--- config.mk ---
export PLATFORM = asap7
export DESIGN_NAME = complex_addsub_pipe_flat
export DESIGN_NICKNAME = d
export VERILOG_FILES = /design/src/rtl/complex_addsub_pipe_if.sv /design/src/rtl/complex_addsub_pipe.sv /design/src/flat_wrapper.sv
export SDC_FILE = /design/constraint.sdc
export NUM_CORES = 1
export LEC_CHECK = 0
export BUFFER_PORTS_ARGS = -buffer_cell BUFx2_ASAP7_75t_R
export CAP_MARGIN = 15
export CELL_PAD_IN_SITES_DETAIL_PLACEMENT = 1
export CELL_PAD_IN_SITES_GLOBAL_PLACEMENT = 1
export CORE_UTILIZATION = 45
export CORNER = BC
export CTS_CLUSTER_DIAMETER = 20
export DETAILED_ROUTE_END_ITERATION = 6
export PLACE_DENSITY = 0.85
export SYNTH_ARGS = -nofsm -noshare
export SYNTH_HDL_FRONTEND = slang
export SYNTH_SLANG_ARGS = --single-unit
--- constraint.sdc ---
# times in ps, capacitances in fF
create_clock -name clk -period 412 [get_ports clk]
set_input_delay 0 -clock clk [delete_from_list [all_inputs] [get_ports clk]]
set_output_delay 0 -clock clk [all_outputs]
set_load 1 [all_outputs]
--- src/rtl/complex_addsub_pipe_if.sv ---
// Operand/result handshake bundle for complex_addsub_pipe.
interface complex_addsub_pipe_if #(
  parameter int unsigned W = 11
);
  logic           in_valid;
  logic           in_ready;
  logic           op;
  logic [2*W-1:0] A;
  logic [2*W-1:0] B;
  logic           out_valid;
  logic           out_ready;
  logic [2*W-1:0] Y;
  logic           ovf;

  // Producer/consumer side (testbench or surrounding datapath)
  modport master (
    output in_valid, op, A, B, out_ready,
    input  in_ready, out_valid, Y, ovf
  );

  // Block side
  modport slave (
    input  in_valid, op, A, B, out_ready,
    output in_ready, out_valid, Y, ovf
  );
endinterface

--- src/rtl/complex_addsub_pipe.sv ---
// Two-stage pipelined complex adder/subtractor with valid/ready backpressure,
// optional 1/2 scaling with round-half-up, and overflow tracking.
// Build option: define CPLX_ADDSUB_SAT_EN to saturate overflowed components
// instead of wrapping them.
module complex_addsub_pipe #(
  parameter int unsigned W     = 11,
  parameter int unsigned SCALE = 0,
  parameter int unsigned CNT_W = 16
) (
  input  logic                  clk,
  input  logic                  rst,
  complex_addsub_pipe_if.slave  bus,
  input  logic                  ovf_clr,
  output logic                  ovf_sticky,
  output logic [CNT_W-1:0]      ovf_cnt
);

  localparam int unsigned SW = W + 1;

  logic          s1_adv, s2_adv, out_fire, ovf_evt;
  logic [SW-1:0] op_ar, op_ai, op_br, op_bi;
  logic [W:0]    red_r, red_i;

  logic          s1_valid_q, s1_valid_d;
  logic [SW-1:0] s1_sr_q, s1_sr_d, s1_si_q, s1_si_d;
  logic          s2_valid_q, s2_valid_d;
  logic [2*W-1:0] y_q, y_d;
  logic          ovf_q, ovf_d;
  logic          sticky_q, sticky_d;
  logic [CNT_W-1:0] cnt_q, cnt_d;

  function automatic logic [SW-1:0] sext(input logic [W-1:0] x);
    return {x[W-1], x};
  endfunction

  // Map a W+1-bit sum to {ovf, W-bit result}
  function automatic logic [W:0] reduce(input logic [SW-1:0] s);
    logic [SW:0]  r;
    logic [W-1:0] y;
    logic         o;
    r = '0;
    if (SCALE != 0) begin
      r = {s[SW-1], s} + (SW+1)'(1);
      y = W'(r >> 1);
      o = 1'b0;
    end else begin
      o = s[W] ^ s[W-1];
`ifdef CPLX_ADDSUB_SAT_EN
      if (o) y = s[W] ? {1'b1, {(W-1){1'b0}}} : {1'b0, {(W-1){1'b1}}};
      else   y = s[W-1:0];
`else
      y = s[W-1:0];
`endif
    end
    return {o, y};
  endfunction

  // Handshake: in_ready/out_valid forced to their reset values while rst is high
  always_comb begin
    s2_adv        = !s2_valid_q || bus.out_ready;
    s1_adv        = !s1_valid_q || s2_adv;
    bus.in_ready  = s1_adv || rst;
    bus.out_valid = s2_valid_q && !rst;
    out_fire      = bus.out_valid && bus.out_ready;
    ovf_evt       = out_fire && ovf_q;
  end

  // Sign-extend operand components
  always_comb begin
    op_ar = sext(bus.A[2*W-1:W]);
    op_ai = sext(bus.A[W-1:0]);
    op_br = sext(bus.B[2*W-1:W]);
    op_bi = sext(bus.B[W-1:0]);
  end

  // Stage 1: full-precision add/subtract
  always_comb begin
    s1_valid_d = s1_valid_q;
    s1_sr_d    = s1_sr_q;
    s1_si_d    = s1_si_q;
    if (s1_adv) begin
      s1_valid_d = bus.in_valid;
      if (bus.in_valid) begin
        s1_sr_d = bus.op ? (op_ar - op_br) : (op_ar + op_br);
        s1_si_d = bus.op ? (op_ai - op_bi) : (op_ai + op_bi);
      end
    end
  end

  // Stage 2: narrow to W bits and flag overflow
  always_comb begin
    red_r      = reduce(s1_sr_q);
    red_i      = reduce(s1_si_q);
    s2_valid_d = s2_valid_q;
    y_d        = y_q;
    ovf_d      = ovf_q;
    if (s2_adv) begin
      s2_valid_d = s1_valid_q;
      if (s1_valid_q) begin
        y_d   = {red_r[W-1:0], red_i[W-1:0]};
        ovf_d = red_r[W] | red_i[W];
      end
    end
  end

  // Overflow bookkeeping on delivered samples; an event beats a clear
  always_comb begin
    sticky_d = sticky_q;
    cnt_d    = cnt_q;
    if (ovf_evt) begin
      sticky_d = 1'b1;
      if (ovf_clr)          cnt_d = CNT_W'(1);
      else if (cnt_q != '1) cnt_d = cnt_q + CNT_W'(1);
    end else if (ovf_clr) begin
      sticky_d = 1'b0;
      cnt_d    = '0;
    end
  end

  // Control and output registers
  always_ff @(posedge clk) begin
    if (rst) begin
      s1_valid_q <= 1'b0;
      s2_valid_q <= 1'b0;
      y_q        <= '0;
      ovf_q      <= 1'b0;
      sticky_q   <= 1'b0;
      cnt_q      <= '0;
    end else begin
      s1_valid_q <= s1_valid_d;
      s2_valid_q <= s2_valid_d;
      y_q        <= y_d;
      ovf_q      <= ovf_d;
      sticky_q   <= sticky_d;
      cnt_q      <= cnt_d;
    end
  end

  // Stage-1 datapath registers, qualified by s1_valid_q
  always_ff @(posedge clk) begin
    s1_sr_q <= s1_sr_d;
    s1_si_q <= s1_si_d;
  end

  assign bus.Y      = y_q;
  assign bus.ovf    = ovf_q;
  assign ovf_sticky = sticky_q;
  assign ovf_cnt    = cnt_q;

endmodule

--- src/flat_wrapper.sv ---
// flat-port wrapper written by rule: the top's interface ports become plain ports
module complex_addsub_pipe_flat 
#(
  parameter int unsigned W     = 11,
  parameter int unsigned SCALE = 0,
  parameter int unsigned CNT_W = 16
)
  (clk, rst, ovf_clr, ovf_sticky, ovf_cnt, bus_in_valid, bus_op, bus_A, bus_B, bus_out_ready, bus_in_ready, bus_out_valid, bus_Y, bus_ovf);
  complex_addsub_pipe_if #(.W(W)) bus_i ();
  input  logic clk;
  input  logic rst;
  input  logic ovf_clr;
  output logic ovf_sticky;
  output logic [CNT_W-1:0] ovf_cnt;
  input wire logic [$bits(bus_i.in_valid)-1:0] bus_in_valid;
  input wire logic [$bits(bus_i.op)-1:0] bus_op;
  input wire logic [$bits(bus_i.A)-1:0] bus_A;
  input wire logic [$bits(bus_i.B)-1:0] bus_B;
  input wire logic [$bits(bus_i.out_ready)-1:0] bus_out_ready;
  output wire logic [$bits(bus_i.in_ready)-1:0] bus_in_ready;
  output wire logic [$bits(bus_i.out_valid)-1:0] bus_out_valid;
  output wire logic [$bits(bus_i.Y)-1:0] bus_Y;
  output wire logic [$bits(bus_i.ovf)-1:0] bus_ovf;
  assign bus_i.in_valid = bus_in_valid;
  assign bus_i.op = bus_op;
  assign bus_i.A = bus_A;
  assign bus_i.B = bus_B;
  assign bus_i.out_ready = bus_out_ready;
  assign bus_in_ready = bus_i.in_ready;
  assign bus_out_valid = bus_i.out_valid;
  assign bus_Y = bus_i.Y;
  assign bus_ovf = bus_i.ovf;
  complex_addsub_pipe #(.W(W), .SCALE(SCALE), .CNT_W(CNT_W)) u_core (.clk(clk), .rst(rst), .bus(bus_i), .ovf_clr(ovf_clr), .ovf_sticky(ovf_sticky), .ovf_cnt(ovf_cnt));
endmodule
==> flow_summary.json, run 1 <==
{
  "outcome": "complete, no violations",
  "power_report.internal_total_mw": 0.5581,
  "timing.final.crit_share": 0.8204,
  "crit_chain": "OR3x2 -> OR3x2 -> OR5x1 -> OR3x1 -> OR4x1 -> AO21x2 -> NAND2x2 -> OR4x1 -> AOI21x1",
  "gp_congestion": 0.5307,
  "drt_iter0_drc": 108,
  "relSlewSlack": 0.4664,
  "max_clock_freq_mhz": 2959,
  "syn_nets": 595,
  "dieWidth_um": 14.25,
  "r2r-start": "u_core.ovf_cnt[0]",
  "synth_largest_area_cell": "DFFHQNx1",
  "core_um2": 148.3,
  "cts_made_buffers": 9,
  "cp_num_buf_inv": 0,
  "finalSetupViolCount": 0,
  "synthDistinctLibCells": 38,
  "rsz0062_at_grt": "false",
  "tightest_slew_ps": 170.7,
  "dp_hpwl_um": 1074,
  "start_util": 0.4557,
  "insertion_delay_ps": 48,
  "crit_fanout": 15,
  "io_buffers": 91,
  "grt-ovfl-total": 0,
  "vias_per_cell": 6.761,
  "path_clk_slew_ps": 17,
  "period_minus_slack_ps": 338.0,
  "cts_tree": "built",
  "std_cell_rows": 45,
  "critPathTopFamily": "simple AND/OR/NAND/NOR gates",
  "grt_usage": 0.08517,
  "arrival_ps": 382,
  "ys_seq_elements": 66,
  "vias": 5044,
  "clock-sinks": 66,
  "r2r_setup_slack_ps": 74,
  "synth_top_area_share": 0.2848,
  "grt_pass1_vias": 5044,
  "pwr-share-clk": 0.280,
  "pwr_density_cell_nw_per_um2": 9843,
  "io_pins": 92,
  "finalInstanceArea_um2": 79.45,
  "start_kind": "register",
  "fin_hold_ws_ps": 1.620,
  "ys_warn_count": 1,
  "cp.depth": 9,
  "antenna_cells": 0,
  "cp-startpoint": "u_core.ovf_cnt[0]",
  "critPathRequiredTime_ps": 456,
  "synthTopCellsByArea": "DFFHQNx1 (28%), XNOR2x2 (9.3%), NAND2x1 (6.7%)",
  "die_area_um2": 203.2,
  "r2r_cells": 9,
  "leakage_nw": 51.33,
  "wl_per_cell_um": 1.847,
  "postSynthCellCount": 541,
  "endpoint": "u_core.ovf_cnt[10]",
  "placed_cells": 702,
  "vdd_drop_max_mv": 3.239,
  "cpPeakStageDelay_ps": 55,
  "drive_above_1_share": 0.4543,
  "n_fill_cell": 1081,
  "drc": 0,
  "tns_ps": 0,
  "grt_pass1_wl_um": 2330,
  "clock_skew_ps": 3.285,
  "area_growth_syn_to_layout_pct": 17.56,
  "max_cap_violations": 0,
  "worst_setup_path_end_kind": "register",
  "ant_nets": 0,
  "fin_nets": 705,
  "slowest_stage": "DFFHQNx1",
  "drt-total-wl_um": 1378,
  "power_frac_comb": 0.325,
  "p_seq_frac": 0.395,
  "slew_viol_final": 0,
  "die_y_um": 14.25,
  "crit_type": "reg2reg",
  "place_area_um2": 75.25,
  "drt-pass1-iter-count": 3,
  "hp-class": "in2reg",
  "cts_max_level": 3,
  "synth_area_per_cell_um2": 0.1249,
  "cts_root_buf": "BUFx4",
  "clock_path_buffers": 2,
  "swShare": 0.2863,
  "yosysSeqAreaShare": 0.2848,
  "final_hold_viol_count": 0,
  "reg2reg_to": "u_core.ovf_cnt[10]",
  "final_cells": 746,
  "grt_start_max_net_pins": 27,
  "syn-cell-area_um2": 67.58,
  "switchingPower_mw": 0.2239
}
[flip-flops by register name, summed over array words and instances, names as in the netlist]
signal and flops:
u_core.s2_valid_q 1, u_core.bus.ovf 1, u_core.ovf_cnt 16, u_core.s1_sr_q 12
u_core.s1_valid_q 1, u_core.bus.Y 22, u_core.s1_si_q 12, u_core.ovf_sticky 1
[worst reg2reg max path, stage by stage (launching register included)]
cell and delay (ps):
DFFHQNx1 55, OR3x2 39, OR3x2 35, OR5x1 48
OR3x1 33, OR4x1 29, AO21x2 32, NAND2x2 34
OR4x1 23, AOI21x1 7
[what timing repair did]
item                                    CTS  global route
hold buffers                             28             0
resized for setup                         0             0
setup buffers                             0             0
endpoints found under the setup margin    0             0
endpoints found under the hold margin    31             0
[layout make-up]
type                            count  area [um^2]  area share
Multi-Input combinational cell    390        43.81      0.5515
Sequential cell                    66        19.25      0.2422
Timing Repair Buffer              121        8.850      0.1114
Inverter                           63        2.756     0.03469
Tap cell                           90        2.624     0.03303
Clock buffer                       14        2.012     0.02533
Clock inverter                      2       0.1458    0.001835
[power by group through the flow]
| stage | registers, mW | clock network, mW | logic, mW |
|---|---|---|---|
| after detailed placement | 0.317 | 0 | 0.248 |
| after global placement | 0.317 | 0 | 0.243 |
| after global routing | 0.310 | 0.229 | 0.266 |
| after floorplan | 0.315 | 0 | 0.206 |
| after CTS | 0.309 | 0.221 | 0.255 |
| final | 0.309 | 0.219 | 0.254 |
[layer usage]
layer	vias to the layer above	track usage	wire length [um]
M1	2063	-	-
M3	232	0.1689	659
M6	0	0	0
M5	0	0.02850	44
M7	-	0	0
M4	46	0.02906	115
M2	2703	0.1881	558
[how the worst min path moves through the flow]
stage	startpoint	endpoint	slack, ps	depth (start not counted)
floorplan	bus_in_valid	u_core.s1_valid_q	2	2
global placement	bus_in_valid	u_core.s1_valid_q	23	3
detailed placement	bus_in_valid	u_core.s1_valid_q	24	3
CTS	rst	u_core.s1_valid_q	0.6	5
global route	rst	u_core.s1_valid_q	0.6	5
finish	rst	u_core.s1_valid_q	2	5
[synth_stat cells]
master,n
AO221x1,9
MAJx2,5
XNOR2x2,39
NAND2x1,52
OA31x2,2
OR5x1,2
AND4x1,2
FAx1,4
AND3x1,14
AOI221x1,1
OA21x2,20
OR3x1,20
OR2x2,17
NOR3x1,2
NOR2x1,21
AO31x2,6
AO32x1,1
OA221x2,1
XOR2x2,9
AO211x2,1
DFFHQNx1,66
AO21x1,39
OA211x2,31
NAND3x1,3
AO22x1,1
AOI211x1,2
OR3x2,2
AND2x2,26
OR4x1,15
AOI22x1,1
NAND2x2,1
OAI21x1,16
BUFx2,19
INVx1,63
AOI21x1,24
BUFx6f,2
AO21x2,1
BUFx3,1
[metrics by stage]
stage	setup WS (ps)	util	total power, mW
2_1_floorplan	94.64	-	0.5215
3_3_place_gp	75.07	0.5075	0.5602
3_5_place_dp	66.41	0.5075	0.5651
4_1_cts	77.49	0.5358	0.7856
5_1_grt	62.67	0.5358	0.8059
6_report	74.01	0.5358	0.7820
[cell families (layout without fill, tap and decap cells)]
kind of cell | Yosys count | after routing | share of synthesized area
compound gates | 156 | 156 | 0.2723
xor+xnor | 48 | 48 | 0.1139
fa+ha+maj | 9 | 9 | 0.02179
buf+inv | 85 | 200 | 0.06688
flops | 66 | 66 | 0.2848
simple gates | 177 | 177 | 0.2403
[placed cells by master, fill, tap and decap left out, types with 3 or more instances in the layout]
| cell type | netlist | layout |
|---|---|---|
| AND2x2 | 26 | 26 |
| AND3x1 | 14 | 14 |
| AO21x1 | 39 | 39 |
| AO221x1 | 9 | 9 |
| AO31x2 | 6 | 6 |
| AOI21x1 | 24 | 24 |
| BUFx2 | 19 | 120 |
| BUFx4 | 0 | 9 |
| DFFHQNx1 | 66 | 66 |
| FAx1 | 4 | 4 |
| INVx1 | 63 | 63 |
| MAJx2 | 5 | 5 |
| NAND2x1 | 52 | 52 |
| NAND3x1 | 3 | 3 |
| NOR2x1 | 21 | 21 |
| OA211x2 | 31 | 31 |
| OA21x2 | 20 | 20 |
| OAI21x1 | 16 | 16 |
| OR2x2 | 17 | 17 |
| OR3x1 | 20 | 20 |
| OR4x1 | 15 | 15 |
| XNOR2x2 | 39 | 39 |
| XOR2x2 | 9 | 9 |
Power figures use the tool's default switching activity.
==> run 2: changes to the inputs <==
- CORE_UTILIZATION: 45 -> 40
- PLACE_DENSITY: 0.85 -> 0.8
- clock period: 412 -> 310 ps (I/O delays scaled with it)
==> run 2 against run 1 <==
Critical path depth unchanged. Cell area increased by 1.5%. Sequential share of layout area decreased by 0.36 points. Maximum frequency increased by 13%. Final cell count increased by 1.9%. Clock skew decreased by 0.41 ps. Core utilization decreased by 4.5 points. Global-route usage decreased by 0.88 points. Largest power group unchanged.
==> flow_summary.json, run 2 (synthesized netlist as in run 1, its figures left out) <==
{
  "power_frac_comb": 0.319,
  "ant_nets": 0,
  "cpPeakStageDelay_ps": 49,
  "timing.final.crit_share": 0.9661,
  "insertion_delay_ps": 47,
  "post_cts_resized": 0,
  "crit_path_frequent_cell": "OR3x1",
  "cts_tree": "built",
  "wl_m3_um": 671,
  "p_seq_frac": 0.387,
  "crit_type": "reg2reg",
  "outcome": "complete, no violations",
  "vias": 4964,
  "drt-m2-wl_um": 558,
  "drt-pass1-iter-count": 4,
  "antenna_cells": 0,
  "finalSetupViolCount": 0,
  "dieWidth_um": 15.00,
  "hp-class": "in2reg",
  "die_y_um": 15.00,
  "topRoutingLayerUsed": "M5",
  "slowest_stage": "DFFHQNx1",
  "io_pins": 92,
  "crit_fanout": 13,
  "relSlewSlack": 0.6778,
  "arrival_ps": 334,
  "max_cap_violations": 0,
  "cts_root_buf": "BUFx4",
  "cts_made_buffers": 9,
  "max_clock_freq_mhz": 3339,
  "final_hold_viol_count": 0,
  "leakage_nw": 52.63,
  "dp_hpwl_um": 1105,
  "final_cell_mix": "BUFx2 (118), DFFHQNx1 (66), INVx1 (62)",
  "drt-total-wl_um": 1375,
  "cts_setup_buffers": 0,
  "place_ws_ps": 12.89,
  "grt-ovfl-total": 0,
  "drc": 0,
  "path_clk_slew_ps": 18,
  "vias_per_cell": 6.532,
  "cp_num_buf_inv": 1,
  "final_common_cell": "BUFx2",
  "finalPower_mw": 1.059,
  "core_um2": 164.5,
  "std_cell_rows": 47,
  "tns_ps": 0,
  "clock_path_buffers": 2,
  "wl_m4_um": 104,
  "gp_congestion": 0.5479,
  "critPathTopFamily": "simple AND/OR/NAND/NOR gates",
  "clock_skew_ps": 2.872,
  "power_report.internal_total_mw": 0.7559,
  "crit_chain": "OR3x1 -> OR3x2 -> OR5x1 -> OR3x1 -> OR4x1 -> AO21x2 -> BUFx3 -> AO21x1 -> AOI21x1",
  "worst_setup_path_end_kind": "register",
  "io_buffers": 91,
  "start_util": 0.4109,
  "final_util": 0.4903,
  "grt_start_max_net_pins": 46,
  "vdd_drop_max_mv": 2.982,
  "rsz0062_at_grt": "false",
  "largest_reg_flops": 22,
  "clock-sinks": 66,
  "grt_pass1_vias": 5007,
  "drive_above_1_share": 0.4640,
  "swShare": 0.2862,
  "area_growth_syn_to_layout_pct": 19.33,
  "critPathRequiredTime_ps": 344,
  "grt_usage": 0.07636,
  "cts_max_level": 3,
  "pwr-share-clk": 0.294,
  "switchingPower_mw": 0.3031,
  "pwr_density_cell_nw_per_um2": 13130,
  "die_area_um2": 224.9,
  "slew_viol_final": 0,
  "period_minus_slack_ps": 299.5,
  "drt_iter0_drc": 142,
  "start_kind": "register",
  "wl_per_cell_um": 1.809,
  "grt_pass1_wl_um": 2293,
  "fin_nets": 715,
  "setup_ws_ps": 10.52,
  "n_fill_cell": 1131,
  "tightest_slew_ps": 103.1
}
## run 2: cell count changes in the layout (fill, tap and decap cells not counted)
| cell | change |
|---|---|
| BUFx12 | +1 |
| INVx1 | -1 |
| BUFx2 | -2 |
| INVx2 | +1 |
| BUFx3 | +11 |
| INVx3 | -1 |
| INVx5 | +2 |
| BUFx4f | -1 |
## run 2: worst paths after layout
kind | start | endpoint | slack (ps) | cells after the start
setup reg to reg | u_core.ovf_cnt[4] | u_core.ovf_cnt[9] | 11 | 9
setup / recovery | u_core.ovf_cnt[4] | u_core.ovf_cnt[9] | 11 | 9
hold reg to reg | u_core.ovf_sticky | u_core.ovf_sticky | 36 | 1
hold / removal | bus_out_ready | u_core.s2_valid_q | 3 | 5
## run 2: per-stage QoR
step,instances,hold WS [ps],instance area (um^2)
6_report,760,2.568,80.64
5_1_grt,760,0.7413,80.64
4_1_cts,760,1.328,80.64
3_5_place_dp,717,23.80,76.34
3_3_place_gp,717,22.94,76.34
2_1_floorplan,541,1.725,67.61
## run 2: area by class of cell
class	count	area, um^2	area share
Sequential cell	66	19.25	0.2387
Multi-Input combinational cell	390	43.81	0.5433
Tap cell	94	2.741	0.03399
Clock inverter	3	0.2770	0.003435
Inverter	63	2.770	0.03435
Timing Repair Buffer	131	9.739	0.1208
Clock buffer	13	2.056	0.02549
## run 2: worst register-to-register path, stage by stage (launching register included)
cell	delay, ps
DFFHQNx1	49
OR3x1	32
OR3x2	34
OR5x1	38
OR3x1	30
OR4x1	29
AO21x2	21
BUFx3	23
AO21x1	23
AOI21x1	9
## run 2: per-layer routing
metal,track usage,up-vias
M7,0,-
M6,0,0
M5,0.02236,0
M4,0.02638,40
M3,0.1545,201
M2,0.1674,2640
M1,-,2083
## run 2: power groups by stage
stage / Clock (mW) / Combinational (mW) / Sequential, mW
global route: 0.324 / 0.354 / 0.412
finish: 0.311 / 0.338 / 0.410
floorplan: 0 / 0.275 / 0.419
CTS: 0.314 / 0.340 / 0.410
global placement: 0 / 0.326 / 0.421
detailed placement: 0 / 0.331 / 0.422
## run 2: repair_timing
| item | 4_1_cts | 5_1_grt |
|---|---|---|
| hold endpoints to repair | 31 | 0 |
| setup endpoints to repair | 0 | 0 |
| hold buffers | 27 | 0 |
==> run 3: changes to the inputs <==
- CORE_UTILIZATION: 40 -> 45
- PLACE_DENSITY: 0.8 -> 0.85
- clock period: 310 -> 340 ps (I/O delays scaled with it)
==> run 3 against run 2 <==
First-iteration DRC count down 40%. Cell area down 0.43%. Sequential cell count unchanged. Clock-buffer cell count up 2. Largest power group unchanged. Routed wire length up 0.29%. Global-route usage up 0.76 points. Critical path depth unchanged. Core utilization up 5.1 points. Total power down 8.3%. Via count up 2.3%. Non-clock buffer count down 3.
==> flow_summary.json, run 3 (synthesized netlist as in run 1, its figures left out) <==
{
  "final_hold_viol_count": 0,
  "tns_ps": 0,
  "gp_congestion": 0.5397,
  "core_um2": 148.3,
  "cts_setup_buffers": 0,
  "grt_usage": 0.08394,
  "drt-total-wl_um": 1379,
  "crit_type": "reg2reg",
  "hp-class": "in2reg",
  "vdd_drop_max_mv": 3.046,
  "p_seq_frac": 0.385,
  "start_kind": "register",
  "die_area_um2": 203.2,
  "area_growth_syn_to_layout_pct": 18.81,
  "critPathRequiredTime_ps": 373,
  "place_area_um2": 75.77,
  "holdCritStartpoint": "rst",
  "dp_hpwl_um": 1098,
  "swShare": 0.2768,
  "cts_tree": "built",
  "wl_per_cell_um": 1.831,
  "insertion_delay_ps": 47,
  "clock_skew_ps": 2.839,
  "dieWidth_um": 14.25,
  "io_buffers": 91,
  "r2r-start": "u_core.ovf_cnt[1]",
  "outcome": "complete, no violations",
  "io_pins": 92,
  "n_fill_cell": 1062,
  "final_cell_mix": "BUFx2 (121), DFFHQNx1 (66), INVx1 (63)",
  "die_y_um": 14.25,
  "grt_start_max_net_pins": 46,
  "max_cap_violations": 0,
  "grt_pass1_wl_um": 2303,
  "pwr_density_cell_nw_per_um2": 12090,
  "final_common_cell": "BUFx2",
  "clock_path_buffers": 2,
  "antenna_cells": 0,
  "drive_above_1_share": 0.4600,
  "final_cells": 753,
  "cts_made_buffers": 9,
  "period_minus_slack_ps": 314.1,
  "crit_fanout": 14,
  "largest_reg_flops": 22,
  "multiInputGateArea_um2": 43.81,
  "finalSetupViolCount": 0,
  "fin_nets": 712,
  "cp-startpoint": "u_core.ovf_cnt[1]",
  "drt_iter0_drc": 85,
  "grt-ovfl-total": 0,
  "placed_cells": 708,
  "worst_setup_path_end_kind": "register",
  "timing.final.crit_share": 0.9239,
  "arrival_ps": 347,
  "vias": 5076,
  "leakage_nw": 52.16,
  "ant_nets": 0,
  "post_cts_resized": 0,
  "max_clock_freq_mhz": 3184,
  "switchingPower_mw": 0.2688,
  "slew_viol_final": 0,
  "power_report.internal_total_mw": 0.7021,
  "clock-sinks": 66,
  "relSlewSlack": 0.6769,
  "power_frac_comb": 0.318,
  "path_clk_slew_ps": 17,
  "drt-pass1-iter-count": 4,
  "vias_per_cell": 6.741,
  "cts_root_buf": "BUFx4",
  "std_cell_rows": 45,
  "pwr-share-clk": 0.296,
  "register_area_um2": 19.25,
  "start_util": 0.4557,
  "finalInstanceArea_um2": 80.29,
  "drc": 0,
  "rsz0062_at_grt": "false",
  "grt_pass1_vias": 5103,
  "tightest_slew_ps": 103.4,
  "cts_max_level": 3
}
## run 3: changes by cell type in the layout (fill, tap and decap cells not counted), moves of 2 or more
cell,change
BUFx2,+3
BUFx3,-5
INVx5,-2
BUFx12,-2
BUFx4f,+2
## run 3: what timing repair did
action                                  CTS  global route
hold buffers                             29             0
hold endpoints to repair                 34             0
endpoints found under the setup margin    0             0
## run 3: path summary, 6_finish.rpt
check	endpoint	slack [ps]	cells past startpoint
hold / removal	u_core.s1_valid_q	2	5
setup reg to reg	u_core.ovf_cnt[4]	26	9
hold reg to reg	u_core.ovf_sticky	36	1
setup / recovery	u_core.ovf_cnt[4]	26	9
## run 3: layout make-up
type | count | share of cell area
well taps | 90 | 0.03269
clock inverters | 1 | 0.0009079
inverters | 63 | 0.03432
multi-input cells | 390 | 0.5457
repair buffers | 128 | 0.1177
flip-flops and latches | 66 | 0.2397
clock buffers | 15 | 0.02905
## run 3: through the flow
stage               utilization  setup slack, ps  hold slack [ps]  total power, mW
floorplan                     -            22.64            1.725           0.6319
global placement         0.5110            36.97            23.24           0.6797
detailed placement       0.5110            32.05            23.34           0.6858
CTS                      0.5415            27.25          0.07312           0.9751
global route             0.5415            18.76            1.011           0.9992
finish                   0.5415            25.88            2.033           0.9709
## run 3: power by group through the flow
stage	sequential, mW	clock [mW]	combinational, mW
after floorplan	0.382	0	0.250
after global placement	0.384	0	0.296
after detailed placement	0.384	0	0.301
after CTS	0.374	0.290	0.310
after global routing	0.376	0.300	0.323
final	0.374	0.288	0.309
## run 3: layer usage
layer  up-vias  wire length (um)  global-route usage
M7           -                 0                   0
M2        2707               531              0.1782
M3         243               699              0.1752
M5           0                40             0.02591
M6           0                 0                   0
M4          49               108             0.02715
M1        2077                 -                   -
## run 3: worst max-delay path, cell delays in order, from the launching register on
cell and delay (ps):
DFFHQNx1 48, OR3x2 36, OR3x2 34, OR5x1 47, OR3x1 32, OR4x1 28, AO21x2 20, BUFx3 22
AO21x1 21, AOI21x1 8
